The PDK used here is IHP SG13G2 with a modified .lib file: the timing, capacitance and power values were changed, while the .lef, .gds and wire RC files are unchanged. All results below are for the modified .lib, and differ from what the original PDK gives.

`config.mk`:
```
export PLATFORM = ihp-sg13g2
export DESIGN_NAME = gate_input_debouncer
export DESIGN_NICKNAME = d
export VERILOG_FILES = /design/src/rtl/gate_input_debouncer.sv
export SDC_FILE = /design/constraint.sdc
export NUM_CORES = 1
export LEC_CHECK = 0
export ABC_AREA = 0
export BUFFER_PORTS_ARGS = -buffer_cell sg13g2_buf_4
export CORE_AREA = 18 18 81 84
export CTS_BUF_LIST = sg13g2_buf_8
export DETAILED_ROUTE_END_ITERATION = 10
export DIE_AREA = 0 0 99 102
export HOLD_SLACK_MARGIN = 0.03
export LIB_FILES = /design/modified/sg13g2_stdcell_typ_1p20V_25C.lib
export PLACE_DENSITY = 0.43
export SETUP_SLACK_MARGIN = 0.4
export SLEW_MARGIN = 20
export SYNTH_ARGS = -nofsm -noshare
export SYNTH_HDL_FRONTEND = slang
export SYNTH_SLANG_ARGS = --single-unit
```
`constraint.sdc`:
```
create_clock -name clk -period 0.8 [get_ports clk]
set_input_delay 0.04 -clock clk [delete_from_list [all_inputs] [get_ports clk]]
set_output_delay 0.04 -clock clk [all_outputs]
set_load 0.005 [all_outputs]
```
`src/rtl/gate_input_debouncer.sv`:
```
// gate_input_debouncer: synchronises and debounces raw switch/pin levels per channel.
// Each channel is one gate_input_debouncer_lane instance. The lane has a SYNC_STAGES-deep
// synchroniser and a persistence counter. It produces a registered clean level plus
// one-cycle rise/fall pulses.
// Optional build macro GATE_DEBOUNCE_GLITCH_CNT_EN adds a saturating 8-bit count of
// rejected glitches per channel on the glitch_cnt port.

module gate_input_debouncer_lane #(
  parameter int SYNC_STAGES = 2,
  parameter int CNT_MAX     = 4
) (
  input  logic       clk,
  input  logic       rst_n,
  input  logic       din,
  output logic       dout,
  output logic       rise,
  output logic       fall
`ifdef GATE_DEBOUNCE_GLITCH_CNT_EN
  , output logic [7:0] glitch_cnt
`endif
);
  localparam int CW = $clog2(CNT_MAX);
  localparam logic [CW-1:0] CNT_LAST = CW'(CNT_MAX - 1);

  logic [SYNC_STAGES-1:0] sync;
  logic [CW-1:0]          cnt;
  logic                   s;

  assign s = sync[SYNC_STAGES-1];

  // Synchroniser chain; the raw pin feeds nothing but the first stage.
  always_ff @(posedge clk or negedge rst_n) begin
    if (!rst_n) sync <= '0;
    else        sync <= {sync[SYNC_STAGES-2:0], din};
  end

  // Persistence counter: accept a new level only after CNT_MAX consecutive differing samples.
  always_ff @(posedge clk or negedge rst_n) begin
    if (!rst_n) begin
      cnt  <= '0;
      dout <= 1'b0;
      rise <= 1'b0;
      fall <= 1'b0;
    end else begin
      rise <= 1'b0;
      fall <= 1'b0;
      if (s == dout) begin
        cnt <= '0;
      end else if (cnt == CNT_LAST) begin
        cnt  <= '0;
        dout <= s;
        rise <= s;
        fall <= ~s;
      end else begin
        cnt <= cnt + 1'b1;
      end
    end
  end

`ifdef GATE_DEBOUNCE_GLITCH_CNT_EN
  // Count rejected glitches: a partial count aborted because the input returned; saturates.
  always_ff @(posedge clk or negedge rst_n) begin
    if (!rst_n)
      glitch_cnt <= 8'h00;
    else if (s == dout && cnt != '0 && glitch_cnt != 8'hFF)
      glitch_cnt <= glitch_cnt + 8'h01;
  end
`endif

endmodule

module gate_input_debouncer #(
  parameter int WIDTH       = 2,
  parameter int SYNC_STAGES = 2,
  parameter int CNT_MAX     = 4
) (
  input  logic               clk,
  input  logic               rst_n,
  input  logic [WIDTH-1:0]   din_raw,
  output logic [WIDTH-1:0]   dout,
  output logic [WIDTH-1:0]   rise,
  output logic [WIDTH-1:0]   fall
`ifdef GATE_DEBOUNCE_GLITCH_CNT_EN
  , output logic [8*WIDTH-1:0] glitch_cnt
`endif
);

  // One fully independent lane per channel.
  for (genvar i = 0; i < WIDTH; i++) begin : g_lane
    gate_input_debouncer_lane #(
      .SYNC_STAGES(SYNC_STAGES),
      .CNT_MAX    (CNT_MAX)
    ) u_lane (
      .clk       (clk),
      .rst_n     (rst_n),
      .din       (din_raw[i]),
      .dout      (dout[i]),
      .rise      (rise[i]),
      .fall      (fall[i])
`ifdef GATE_DEBOUNCE_GLITCH_CNT_EN
      , .glitch_cnt(glitch_cnt[8*i +: 8])
`endif
    );
  end

endmodule

```
`ihp-sg13g2_excerpts/config.mk`:
```
# Some lines of ihp-sg13g2/config.mk
# A value set with ?= is a default, which the design's own settings replace.
export DONT_USE_CELLS += \
sg13g2_lgcp_1 \
sg13g2_sighold \
sg13g2_slgcp_1 \
sg13g2_dfrbp_2
export IO_PLACER_V ?= Metal2
export IO_PLACER_H ?= Metal3
export MIN_ROUTING_LAYER    ?= Metal2
export MAX_ROUTING_LAYER    ?= Metal5
```
`ihp-sg13g2_excerpts/tech.lef`:
```
# Some lines of ihp-sg13g2/lef/sg13g2_tech.lef
LAYER Metal1
  TYPE ROUTING ;
  DIRECTION HORIZONTAL ;
  PITCH 0.42 ;
  WIDTH 0.16 ;
END Metal1
LAYER Metal2
  TYPE ROUTING ;
  DIRECTION VERTICAL ;
  PITCH 0.48 ;
  WIDTH 0.20 ;
END Metal2
LAYER Metal3
  TYPE ROUTING ;
  DIRECTION HORIZONTAL ;
  PITCH 0.42 ;
  WIDTH 0.20 ;
END Metal3
LAYER Metal4
  TYPE ROUTING ;
  DIRECTION VERTICAL ;
  PITCH 0.48 ;
  WIDTH 0.20 ;
END Metal4
LAYER Metal5
  TYPE ROUTING ;
  DIRECTION HORIZONTAL ;
  PITCH 0.42 ;
  WIDTH 0.20 ;
END Metal5
# Some lines of ihp-sg13g2/lef/sg13g2_stdcell.lef
SITE CoreSite
  CLASS CORE ;
  SIZE 0.48 BY 3.78 ;
END CoreSite
```
`ihp-sg13g2_excerpts/setRC.tcl`:
```
# Some lines of ihp-sg13g2/setRC.tcl
# kohm/um and pF/um, for estimates until the routed wires are extracted.
set_layer_rc -layer Metal2 -resistance 2.53519E-03 -capacitance 1.69121E-04
set_layer_rc -layer Metal3 -resistance 1.54329E-03 -capacitance 1.82832E-04
set_layer_rc -layer Metal4 -resistance 6.31424E-04 -capacitance 1.66454E-04
set_layer_rc -layer Metal5 -resistance 6.84051E-04 -capacitance 8.57431E-05
set_wire_rc -signal -resistance 2.07259E-03 -capacitance 1.73072E-04
set_wire_rc -clock -resistance 2.48603E-03 -capacitance 1.44812E-04
```
`ihp-sg13g2_excerpts/modified/cells.lib`:
```
/* Modified .lib (not the original IHP SG13G2 values) */
/* Excerpt of the modified library that the flow read. Cells: for some kinds of gate, the type with
   the most instances after synthesis of run 1. It also covers part of the worst setup path after
   layout of run 1. Delay tables are given for some arcs of that path, cut to the rows and columns
   near its slews and loads. Further tables are examples, with their first few index points only.
   Other cells, attributes and tables are omitted. */
/* /design/modified/sg13g2_stdcell_typ_1p20V_25C.lib (modified) */
library (sg13g2_stdcell_typ_1p20V_25C) {
  delay_model : table_lookup;
  capacitive_load_unit (1,pf);
  leakage_power_unit : "1pW";
  time_unit : "1ns";
  voltage_unit : "1V";
  nom_voltage : 1.2;
  power_lut_template (POWER_7x7ds1) {
    variable_1 : input_transition_time;
    variable_2 : total_output_net_capacitance;
  }
  lu_table_template (TIMING_DELAY_7x7ds1) {
    variable_1 : input_net_transition;
    variable_2 : total_output_net_capacitance;
  }
  power_lut_template (passive_POWER_7x1ds1) {
    variable_1 : input_transition_time;
  }
  cell (sg13g2_buf_1) {
    area : 7.2576;
    cell_leakage_power : 148.928;
    pin (X) {
      direction : "output";
      function : "A";
      max_capacitance : 0.3;
      internal_power () {
        related_pin : "A";
        rise_power (POWER_7x7ds1) {
          index_1 ("0.0186, 0.0966, 0.174");
          index_2 ("0.001, 0.0234, 0.039");
          values ( \
            "0.0104002, 0.0111464, 0.0111273", \
            "0.00990635, 0.010518, 0.0106578", \
            "0.00997549, 0.0104242, 0.0104399" \
          );
        }
      }
    }
    pin (A) {
      direction : "input";
      capacitance : 0.00276134;
    }
  }
  cell (sg13g2_buf_4) {
    area : 14.5152;
    pin (X) {
      direction : "output";
      function : "A";
      max_capacitance : 1.2;
      timing () {
        related_pin : "A";
        timing_sense : positive_unate;
        timing_type : combinational;
        cell_rise (TIMING_DELAY_7x7ds1) {
          index_1 ("0.0186, 0.0966, 0.174");
          index_2 ("0.001, 0.0936, 0.156");
          values ( \
            "0.047478, 0.0981362, 0.127631", \
            "0.0754165, 0.126867, 0.156208", \
            "0.0951862, 0.148294, 0.177522" \
          );
        }
      }
    }
    pin (A) {
      direction : "input";
      capacitance : 0.00451662;
    }
  }
  cell (sg13g2_dfrbpq_1) {
    area : 48.9888;
    cell_leakage_power : 592.199;
    pin (Q) {
      direction : "output";
      function : "IQ";
      max_capacitance : 0.3;
      timing () {
        related_pin : "CLK";
        timing_sense : non_unate;
        timing_type : rising_edge;
        cell_rise (TIMING_DELAY_7x7ds1) {
          index_1 ("0.0186, 0.0966");
          index_2 ("0.001, 0.0234");
          values ( \
            "0.110982, 0.157305", \
            "0.137657, 0.184388" \
          );
        }
      }
    }
    pin (CLK) {
      direction : "input";
      capacitance : 0.0026035;
      internal_power () {
        rise_power (passive_POWER_7x1ds1) {
          index_1 ("0.0186, 0.0966, 0.174");
          values ( \
            "0.0185586, 0.0179096, 0.017954" \
          );
        }
      }
    }
    pin (D) {
      direction : "input";
      capacitance : 0.00133444;
    }
    pin (RESET_B) {
      direction : "input";
      capacitance : 0.00478146;
    }
    ff (IQ,IQN) {
      clear : "RESET_B'";
      clocked_on : "CLK";
      next_state : "D";
    }
  }
  cell (sg13g2_inv_1) {
    area : 5.4432;
    cell_leakage_power : 45.3623;
    pin (Y) {
      direction : "output";
      function : "!(A)";
      max_capacitance : 0.3;
      timing () {
        related_pin : "A";
        timing_sense : negative_unate;
        timing_type : combinational;
        cell_rise (TIMING_DELAY_7x7ds1) {
          index_1 ("0.0186, 0.0966");
          index_2 ("0.001, 0.0234");
          values ( \
            "0.0154235, 0.0636727", \
            "0.0298751, 0.0955342" \
          );
        }
      }
    }
    pin (A) {
      direction : "input";
      capacitance : 0.00235131;
    }
  }
  cell (sg13g2_mux2_1) {
    area : 18.144;
    cell_leakage_power : 169.974;
    pin (X) {
      direction : "output";
      function : "(!S*A0)+(S*A1)";
      max_capacitance : 0.3;
      timing () {
        related_pin : "A0";
        timing_sense : positive_unate;
        timing_type : combinational;
        cell_rise (TIMING_DELAY_7x7ds1) {
          index_1 ("0.0186, 0.0966, 0.174");
          index_2 ("0.001, 0.0234");
          values ( \
            "0.0451022, 0.0854183", \
            "0.0653764, 0.105882", \
            "0.0791729, 0.120189" \
          );
        }
      }
    }
    pin (A0) {
      direction : "input";
      capacitance : 0.00233566;
    }
    pin (A1) {
      direction : "input";
      capacitance : 0.00242307;
    }
    pin (S) {
      direction : "input";
      capacitance : 0.00424226;
    }
  }
  cell (sg13g2_nand2_2) {
    area : 10.8864;
    cell_leakage_power : 179.866;
    pin (Y) {
      direction : "output";
      function : "!(A*B)";
      max_capacitance : 0.6;
      timing () {
        related_pin : "A";
        timing_sense : negative_unate;
        timing_type : combinational;
        cell_rise (TIMING_DELAY_7x7ds1) {
          index_1 ("0.0186, 0.0966");
          index_2 ("0.001, 0.0468");
          values ( \
            "0.0104268, 0.0442135", \
            "0.0198757, 0.0659695" \
          );
        }
      }
    }
    pin (A) {
      direction : "input";
      capacitance : 0.00564754;
    }
    pin (B) {
      direction : "input";
      capacitance : 0.00577026;
    }
  }
  cell (sg13g2_nor3_1) {
    area : 9.072;
    cell_leakage_power : 127.413;
    pin (Y) {
      direction : "output";
      function : "!(A+B+C)";
      max_capacitance : 0.3;
      timing () {
        related_pin : "A";
        timing_sense : negative_unate;
        timing_type : combinational;
        cell_rise (TIMING_DELAY_7x7ds1) {
          index_1 ("0.0186, 0.0966, 0.174");
          index_2 ("0.001, 0.0234");
          values ( \
            "0.043757, 0.157093", \
            "0.0583338, 0.172701", \
            "0.0671865, 0.185069" \
          );
        }
      }
    }
    pin (A) {
      direction : "input";
      capacitance : 0.00295076;
    }
    pin (B) {
      direction : "input";
      capacitance : 0.00296181;
    }
    pin (C) {
      direction : "input";
      capacitance : 0.00284078;
    }
  }
  cell (sg13g2_xnor2_1) {
    area : 14.5152;
    cell_leakage_power : 155.814;
    pin (Y) {
      direction : "output";
      function : "!(A^B)";
      max_capacitance : 0.3;
      timing () {
        related_pin : "A";
        timing_sense : non_unate;
        timing_type : combinational;
        cell_rise (TIMING_DELAY_7x7ds1) {
          index_1 ("0.0186, 0.0966, 0.174");
          index_2 ("0.001, 0.0234, 0.039");
          values ( \
            "0.0337256, 0.115577, 0.171335", \
            "0.0508014, 0.135521, 0.191505", \
            "0.0614093, 0.152748, 0.209215" \
          );
        }
      }
      internal_power () {
        related_pin : "B";
        rise_power (POWER_7x7ds1) {
          index_1 ("0.0186, 0.0966, 0.174");
          index_2 ("0.001, 0.0234");
          values ( \
            "0.0104206, 0.0103773", \
            "0.00997889, 0.0101854", \
            "0.0099862, 0.0102037" \
          );
        }
      }
    }
    pin (A) {
      direction : "input";
      capacitance : 0.00477852;
    }
    pin (B) {
      direction : "input";
      capacitance : 0.00432506;
    }
  }
}
```
# results with the modified .lib
* The excerpt's cells in the synthesized netlist of run 1
** Cells by type
- dfrbpq_1 :: number 14, area of all instances 685.8 um^2
- buf_1 :: number 6, area of all instances 43.5 um^2
- xnor2_1 :: number 4, area of all instances 58.1 um^2
- nor3_1 :: number 4, area of all instances 36.3 um^2
- inv_1 :: number 4, area of all instances 21.8 um^2
- mux2_1 :: number 2, area of all instances 36.3 um^2
- nand2_2 :: number 2, area of all instances 21.8 um^2
- types not in the excerpt (1) :: number 4, area of all instances 29.0 um^2
- total :: number 40, area of all instances 932.6 um^2

* Slew, load and delay along the final worst setup path of run 1
Loads are pin plus wire capacitance. Wire resistance can move a delay away from a plain table lookup.
** Launch
- Path type :: reg2out
- Clock arrival at the launching flip-flop :: 0.0828 ns
** Arc by arc
- dfrbpq_1 :: arc CLK -> Q, edges rise -> rise, input wire delay 0.0000 ns, slew at the input 0.0175 ns, load 0.0220 pF, arc delay 0.1540 ns
- buf_4 :: arc A -> X, edges rise -> rise, input wire delay 0.0002 ns, slew at the input 0.0684 ns, load 0.0079 pF, arc delay 0.0691 ns
** At the end point
- Data arrival time :: 0.3061 ns
- Data required time :: 0.7600 ns
- Setup slack :: 0.4539 ns

# results with the modified .lib
==> results of run 1 <==
-- sequential cells by signal (all words and copies together), names as in the netlist --
register and cells:
g_lane.u_lane.sync 4, g_lane.u_lane.dout 2, g_lane.u_lane.rise 2, g_lane.u_lane.fall 2, g_lane.u_lane.cnt 4
-- metal layers --
metal,track usage [%],vias to the layer above,wire (microns)
Metal2,4.04,105,496
Metal5,0,-,0
Metal1,-,148,-
Metal4,0,0,0
Metal3,2.90,0,507
-- final timing paths --
check                                      endpoint                startpoint  cells past startpoint
min                        g_lane[0].u_lane.sync[0]                     rst_n                      1
min reg2reg                g_lane[0].u_lane.sync[1]  g_lane[0].u_lane.sync[0]                      0
min in group clk           g_lane[0].u_lane.sync[1]  g_lane[0].u_lane.sync[0]                      0
max reg2reg                 g_lane[0].u_lane.cnt[1]     g_lane[0].u_lane.dout                      2
max in group asynchronous     g_lane[1].u_lane.rise                     rst_n                      2
max                                         dout[1]     g_lane[1].u_lane.dout                      1
-- layout make-up --
type / instances / area [sq um] / area share [%]
clock buffers: 3 / 70.8 / 6.26
multi-input cells: 16 / 181 / 16.1
flip-flops and latches: 14 / 686 / 60.7
inverters: 4 / 21.8 / 1.93
repair buffers: 12 / 171 / 15.1
-- power by group through the flow --
stage               clock network [mW]  registers [mW]  logic [mW]
floorplan                            0            2.02       0.234
global placement                     0            2.04       0.354
detailed placement                   0            2.04       0.357
CTS                              0.661            2.03       0.369
global route                     0.694            2.05       0.391
finish                           0.650            2.03       0.362
-- cell usage in the layout (no fill, tap or decap) --
cell type,count
sg13g2_inv_1,4
sg13g2_buf_8,3
sg13g2_nor3_1,4
sg13g2_dlygate4sd3_1,2
sg13g2_dfrbpq_1,14
sg13g2_mux2_1,2
sg13g2_xnor2_1,4
sg13g2_nor2_1,4
sg13g2_nand2_2,2
sg13g2_buf_1,1
sg13g2_buf_4,9
-- per-stage QoR --
stage / power, mW / worst slack [ns] / utilization [%]
2_1_floorplan: 2.25 / 0.489 / -
3_3_place_gp: 2.40 / 0.446 / 25.6
3_5_place_dp: 2.40 / 0.447 / 25.6
4_1_cts: 3.06 / 0.445 / 28.2
5_1_grt: 3.13 / 0.416 / 28.2
6_report: 3.04 / 0.454 / 28.2
-- cells by family (layout without fill, tap and decap cells) --
| kind of cell | after synthesis | count (layout) | synth area share, % |
|---|---|---|---|
| muxes | 2 | 2 | 3.89 |
| DFF | 14 | 14 | 73.5 |
| and+or+nand+nor | 10 | 10 | 9.34 |
| xor gates and xnor gates | 4 | 4 | 6.23 |
| buffers and inverters | 10 | 19 | 7.00 |
-- worst reg2reg max path: stages (launching register included) --
cell	delay (ns)
sg13g2_dfrbpq_1	0.14
sg13g2_xnor2_1	0.07
sg13g2_nor2_1	0.03
-- repair_timing --
action / in CTS / in global routing
endpoints found under the hold margin: 2 / 0
gates resized for setup: 0 / 0
hold buffers: 2 / 0
endpoints found under the setup margin: 0 / 0
==> run summary, run 1 <==
The run finished with clean final reports. Data on the critical path arrives at its endpoint at 0.31 ns. TritonCTS built the clock tree. For this run, the number of Yosys warnings is 1. The final routed DRC violation total came out at 0. The power share of the sequential group is 66.7%. The filler-free cell count of the finished design came out at 49. The first global-routing pass estimated 1620 microns of wire.

Once detail routing completed, the nets flagged for antenna violations numbered 0. The tree is rooted in a sg13g2_buf_8. The number of core rows came out at 17. The final-stage net count came out at 55. The final clock skew is 0.000248 ns. Grouping stages by cell kind, the critical path spends the most delay in flip-flops.

The count of filler cells inserted in the layout is 266. The largest single stage delay on the critical path is 0.15 ns. Walking the worst path, the cells encountered are buf_4.

Setup repair after global routing left no endpoint under its margin. The upper clock frequency limit is 2890 MHz. The number of vias in the routed layout came out at 253. The transition time at the pin with the least slew margin came out at 0.136 ns. The tightest min-delay check is of the primary input to async pin type. The synthesized netlist occupies a cell area of 933 sq um. After synthesis, the most frequently instantiated cells are sg13g2_dfrbpq_1 (14), sg13g2_buf_1 (6).

In the finished design, the share of the clock period the worst path needs comes to 43.3%. The number of slew-limit violations in the final report came out at 0. The synthesis-to-layout area growth is 21.2%.

The number of buffers and inverters on the critical path is 1. Of the cells placed in the final design, the portion with a size suffix greater than 1 is 28.6%. The largest individual stage delay along the critical path comes from the cell sg13g2_dfrbpq_1. The via count normalized by instance count is 5.16.

The total congestion overflow after global routing came out at 0. The number of violations of the max-capacitance limit is 0. The number of tap instances is 0.

The total negative slack is 0 ns. The clock sink count is 14. The internal power consumption is 2.72 mW.

The net switching power figure is 0.317 mW. The clock slew seen by the registers of the worst setup and hold paths is 0.02 ns. The maximum number of pins on one net before global-route repair is 9. The weighted congestion reported at the end of routability-driven placement came out at 0.463. After layout, the minimum clock period comes to 0.346 ns. In the post-synthesis netlist, the biggest area contributors are sg13g2_dfrbpq_1 (74%), sg13g2_xnor2_1 (6.2%), sg13g2_buf_1 (4.7%). 10 I/O pins were placed. The total setup buffers inserted after CTS came out at 0.

The switching portion of total power came out at 10.4%. Summed over all cells, the static leakage comes to 129 nW. The number of global-route vias before repair is 283. The nature of the critical path startpoint is a flip-flop. The area share of the largest cell type after synthesis is 73.5%. A synthesized cell averages 23.3 sq um. Among all cell types in the netlist, the one instantiated most often is sg13g2_dfrbpq_1. The largest total area in the synthesized netlist belongs to sg13g2_dfrbpq_1.

The placeable core region is 4010 sq um. The count of antenna diodes in the layout came out at 0. The part of the total power dissipated in combinational logic came out at 11.9%. The most used flip-flop cell after synthesis is sg13g2_dfrbpq_1. The post-synthesis instance total came out at 40. The number of storage elements in the synthesis netlist is 14. The largest vdd supply drop is 11.0 mV.

The horizontal extent of the die came out at 99 microns. The number of H-tree branching levels is 1. The number of failing hold endpoints at the final stage is 0.

The total setup violations reported at the end of the flow is 0. The starting density of the core came out at 23.3%. The count of buffers added on input and output ports is 9.

The kind of end point of the critical path is an output port. The total wire length came out at 1000 microns. When the netlist entered floorplanning its net count stood at 44. Dividing total power by cell area gives a power density of 2690 nW/um^2. The detailed router finished its first iteration with 11 violations. The distinct cell type count of the synthesized netlist is 8. The worst reg-to-reg setup slack is 0.47 ns. The critical path is of the flip-flop to output port type. Measured against its own limit, the worst slew margin works out to 94.6%. The initial antenna violation count is 0. The critical path required time is 0.76 ns. The die covers 10100 sq um. The total routing usage reported by global routing is 1.71%. After detailed routing, the average wire length per cell comes to 20.5 microns. The pre-antenna-repair detailed-routing pass consisted of 2 iterations. The buffer levels on the longest clock path came out at 2. The number of max-fanout violations in the final report is 0.

The post-detailed-placement cell area is 1030 sq um. The number of cells in the design after placement is 44. The tightest hold path in the finished design has a slack of 0.0932 ns. The die outline height came out at 102 microns. The summed area of non-filler cells in the final layout is 1130 sq um. The register area share after synthesis came out at 73.5%. The clock network power share is 21.4%.

The TritonCTS buffer count is 3. For the worst-skew pair, the clock arrives at the later sink with an insertion delay of 0.08 ns. The maximum fanout encountered on the critical timing path came out at 5.
Power figures use the tool's default switching activity.
==> inputs of run 2 (changes only) <==
Settings changed: ABC_AREA 0 to 1, PLACE_DENSITY 0.43 to 0.44.
# results with the modified .lib
==> run summary, run 2 <==
The number of vias in the routed layout came out at 285 (was 253). The via count normalized by instance count came out at 4.83 (was 5.16). The total power density per cell area was 2580 nW/um^2 (was 2690 nW/um^2).

The area share of and/or/nand/nor cells after synthesis is 16.9% (was 9.34%). The area used by multi-input combinational logic came out at 192 sq um (was 181 sq um). The wire length per cell after detailed routing is 18.1 microns (was 20.5 microns). The count of port buffers added during placement is 9 (unchanged). The clock slew seen by the registers of the worst setup and hold paths was 0.02 ns (about the same). The CTS tree was done (unchanged). The net count after synthesis came out at 54 (was 44).

The area share of xor/xnor cells in the synthesized design is 3.01% (was 6.23%). The total wire length is 1070 microns (was 1000 microns). The most frequent standard cell in the layout excluding fill and tap cells was sg13g2_dfrbpq_1 (unchanged). The die outline height is 102 microns (unchanged). The register cell area after layout came out at 686 sq um (unchanged). The maximum number of pins on one net before global-route repair came to 9 (unchanged).

The starting density of the core came out at 24.1% (was 23.3%). The cell class contributing the biggest share of worst-path delay was flip-flops (unchanged). The area share of the largest cell type after synthesis is 71.1% (was 73.5%).

The most common flop cell mapped by yosys is sg13g2_dfrbpq_1 (unchanged). The buffer type at the clock tree root is sg13g2_buf_8 (unchanged). The multiplexer share of the synthesized area is 0% (was 3.89%). The final clock period utilization by the worst path came out at 43.7% (was 43.3%). The clock latency of the later-clocked register in the worst-skew pair was 0.08 ns (about the same). The number of storage elements in the synthesis netlist is 14 (unchanged).

The kind of end point of the critical path is an output port (unchanged). The number of buffers and inverters on the critical path came out at 1 (unchanged). The transition time at the pin with the least slew margin came out at 0.111 ns (was 0.136 ns).

Outcome: complete, no violations (unchanged). The nature of the critical path startpoint is a flip-flop (unchanged). The count of filler cells inserted in the layout is 267 (was 266).

The total routing usage reported by global routing came to 1.86% (was 1.71%). The initial detailed-routing violation count came out at 13 (was 11). The largest vdd supply drop is 19.4 mV (was 11.0 mV). The clock sink count came out at 14 (unchanged). Top area cells in the synthesized netlist: sg13g2_dfrbpq_1 (71%), sg13g2_nand2_1 (6.0%), sg13g2_buf_1 (4.5%) (was sg13g2_dfrbpq_1 (74%), sg13g2_xnor2_1 (6.2%), sg13g2_buf_1 (4.7%)).

The average size of a mapped cell came out at 19.3 sq um (was 23.3 sq um). The number of tap instances came out at 0 (unchanged). Top library cells by usage in the layout, fill and taps aside: sg13g2_dfrbpq_1 (14), sg13g2_buf_4 (9), sg13g2_inv_1 (8), sg13g2_nand2_1 (8) (was sg13g2_dfrbpq_1 (14), sg13g2_buf_4 (9)). RSZ-0062 raised after global routing: no (unchanged). The cell type with the highest aggregate area in the netlist is sg13g2_dfrbpq_1 (unchanged). The number of violations of the max-capacitance limit came out at 0 (unchanged). The number of H-tree branching levels came out at 1 (unchanged).

The remaining antenna violation count after routing came to 0 (unchanged). The number of slew-limit violations in the final report came out at 0 (unchanged). The maximum fanout encountered on the critical timing path is 5 (unchanged).

The placeable core region came out at 4010 sq um (unchanged). The fraction of layout instances using a drive strength above 1 is 23.7% (was 28.6%). The TritonCTS buffer count came out at 3 (unchanged). The post-synth design cell area is 965 sq um (was 933 sq um). The post-synthesis instance total is 50 (was 40). The register area share after synthesis came out at 71.1% (was 73.5%). The wire length of the first global-routing pass came out at 1830 microns (was 1620 microns). The critical path required time came to 0.76 ns (about the same). The number of failing hold endpoints at the final stage is 0 (unchanged). The dominant combinational cell family by area after synthesis is simple AND/OR/NAND/NOR gates (unchanged). Largest registers in the final layout: g_lane.u_lane.cnt: 4 flops, g_lane.u_lane.sync: 4 flops (unchanged). The end-of-flow core utilization is 29.0% (was 28.2%). The final routed DRC violation total came out at 0 (unchanged). Crit-path cells: buf_4 (unchanged). The upper clock frequency limit is 2860 MHz (was 2890 MHz). The worst slew margin relative to its limit was 95.6% (was 94.6%). The class of the tightest hold or removal check is primary input to async pin (unchanged). The distinct cell type count of the synthesized netlist came out at 9 (was 8).

The full die area came out at 10100 sq um (unchanged). The synthesis-to-layout area growth is 20.5% (was 21.2%). The compound-gate portion of the synthesized area came out at 0% (unchanged).

The filler-free cell count of the finished design came out at 59 (was 49). The post-route minimum period is 0.350 ns (was 0.346 ns). The type of the setup path with the least slack is flip-flop to output port (unchanged). The final-stage net count came out at 65 (was 55).

The number of max-fanout violations in the final report was 0 (unchanged). The worst-case reg-to-reg path depth came out at 2 (unchanged). The number of cells in the design after placement came out at 54 (was 44). The number of core rows is 17 (unchanged). The library cell with the highest instance count after synthesis is sg13g2_dfrbpq_1 (unchanged). The weighted congestion reported at the end of routability-driven placement is 0.457 (was 0.463).

The peak per-stage delay on the critical path came out at 0.16 ns (was 0.15 ns). The initial antenna violation count came out at 0 (unchanged). The final clock skew is 0.000672 ns (was 0.000248 ns).

The worst endpoint data arrival time was 0.31 ns (about the same). The total negative slack came out at 0 ns (unchanged). The warning count from the yosys run is 1 (unchanged). The count of antenna diodes in the layout is 0 (unchanged).

The count of TritonRoute iterations in the first routing pass came to 2 (unchanged). The horizontal extent of the die was 99 microns (unchanged). The boundary pin count is 10 (unchanged). Ranking of synthesized cells by instance count: sg13g2_dfrbpq_1 (14), sg13g2_inv_1 (8), sg13g2_nand2_1 (8) (was sg13g2_dfrbpq_1 (14), sg13g2_buf_1 (6)).

The master of the slowest instance on the critical path was sg13g2_dfrbpq_1 (unchanged). The number of global-route vias before repair came out at 318 (was 283). The cell count along the critical path is 1 (unchanged). The total congestion overflow after global routing was 0 (unchanged). The total setup violations reported at the end of the flow came out at 0 (unchanged).

The leakage power summed over all cells is 128 nW (was 129 nW). The buffer levels on the longest clock path is 2 (unchanged).
-- run 2: layout make-up --
type / count / share of cell area (%)
sequential: 14 / 59.0
inverter: 8 / 3.74
multi-input combinational: 22 / 16.5
timing repair buffer: 12 / 14.7
clock buffer: 3 / 6.08
-- run 2: kinds of logic (layout without fill, tap and decap cells) --
family                    count (synthesis)  count (layout)
xor gates and xnor gates                  2               2
buffers and inverters                    14              23
DFF                                      14              14
and+or+nand+nor                          20              20
-- run 2: timing repair --
item                      CTS  global route
hold endpoints to repair    2             0
setup buffers               0             0
hold buffers                2             0
gates resized for setup     0             0
-- run 2: path summary, 6_finish.rpt --
kind | slack (ns) | end | startpoint
min in group clk | 0.13 | g_lane[0].u_lane.sync[1] | g_lane[0].u_lane.sync[0]
min reg2reg | 0.13 | g_lane[0].u_lane.sync[1] | g_lane[0].u_lane.sync[0]
max in group asynchronous | 0.55 | g_lane[0].u_lane.fall | rst_n
min | 0.10 | g_lane[0].u_lane.sync[0] | rst_n
max | 0.45 | dout[0] | g_lane[0].u_lane.dout
max reg2reg | 0.47 | g_lane[1].u_lane.cnt[1] | g_lane[1].u_lane.dout
-- run 2: metrics by stage --
step	hold slack, ns	cell area [sq um]	worst slack, ns	total power, mW
after floorplan	0.0629	965	0.502	2.22
after global placement	0.102	1060	0.461	2.36
after detailed placement	0.102	1060	0.464	2.36
after CTS	0.0978	1160	0.441	3.02
after global routing	0.0996	1160	0.431	3.10
final	0.100	1160	0.450	3.00
-- run 2: power breakdown --
group          switching, mW  internal [mW]
Sequential            0.0913           1.94
Clock                  0.139          0.503
Combinational          0.109          0.225
-- run 2: metal layers --
| metal | vias to the layer above | part of all wire, % | track usage [%] | wire length (microns) |
|---|---|---|---|---|
| Metal1 | 176 | - | - | - |
| Metal2 | 109 | 52 | 4.33 | 553 |
| Metal3 | 0 | 48 | 3.20 | 516 |
| Metal4 | 0 | 0 | 0 | 0 |
| Metal5 | - | 0 | 0 | 0 |
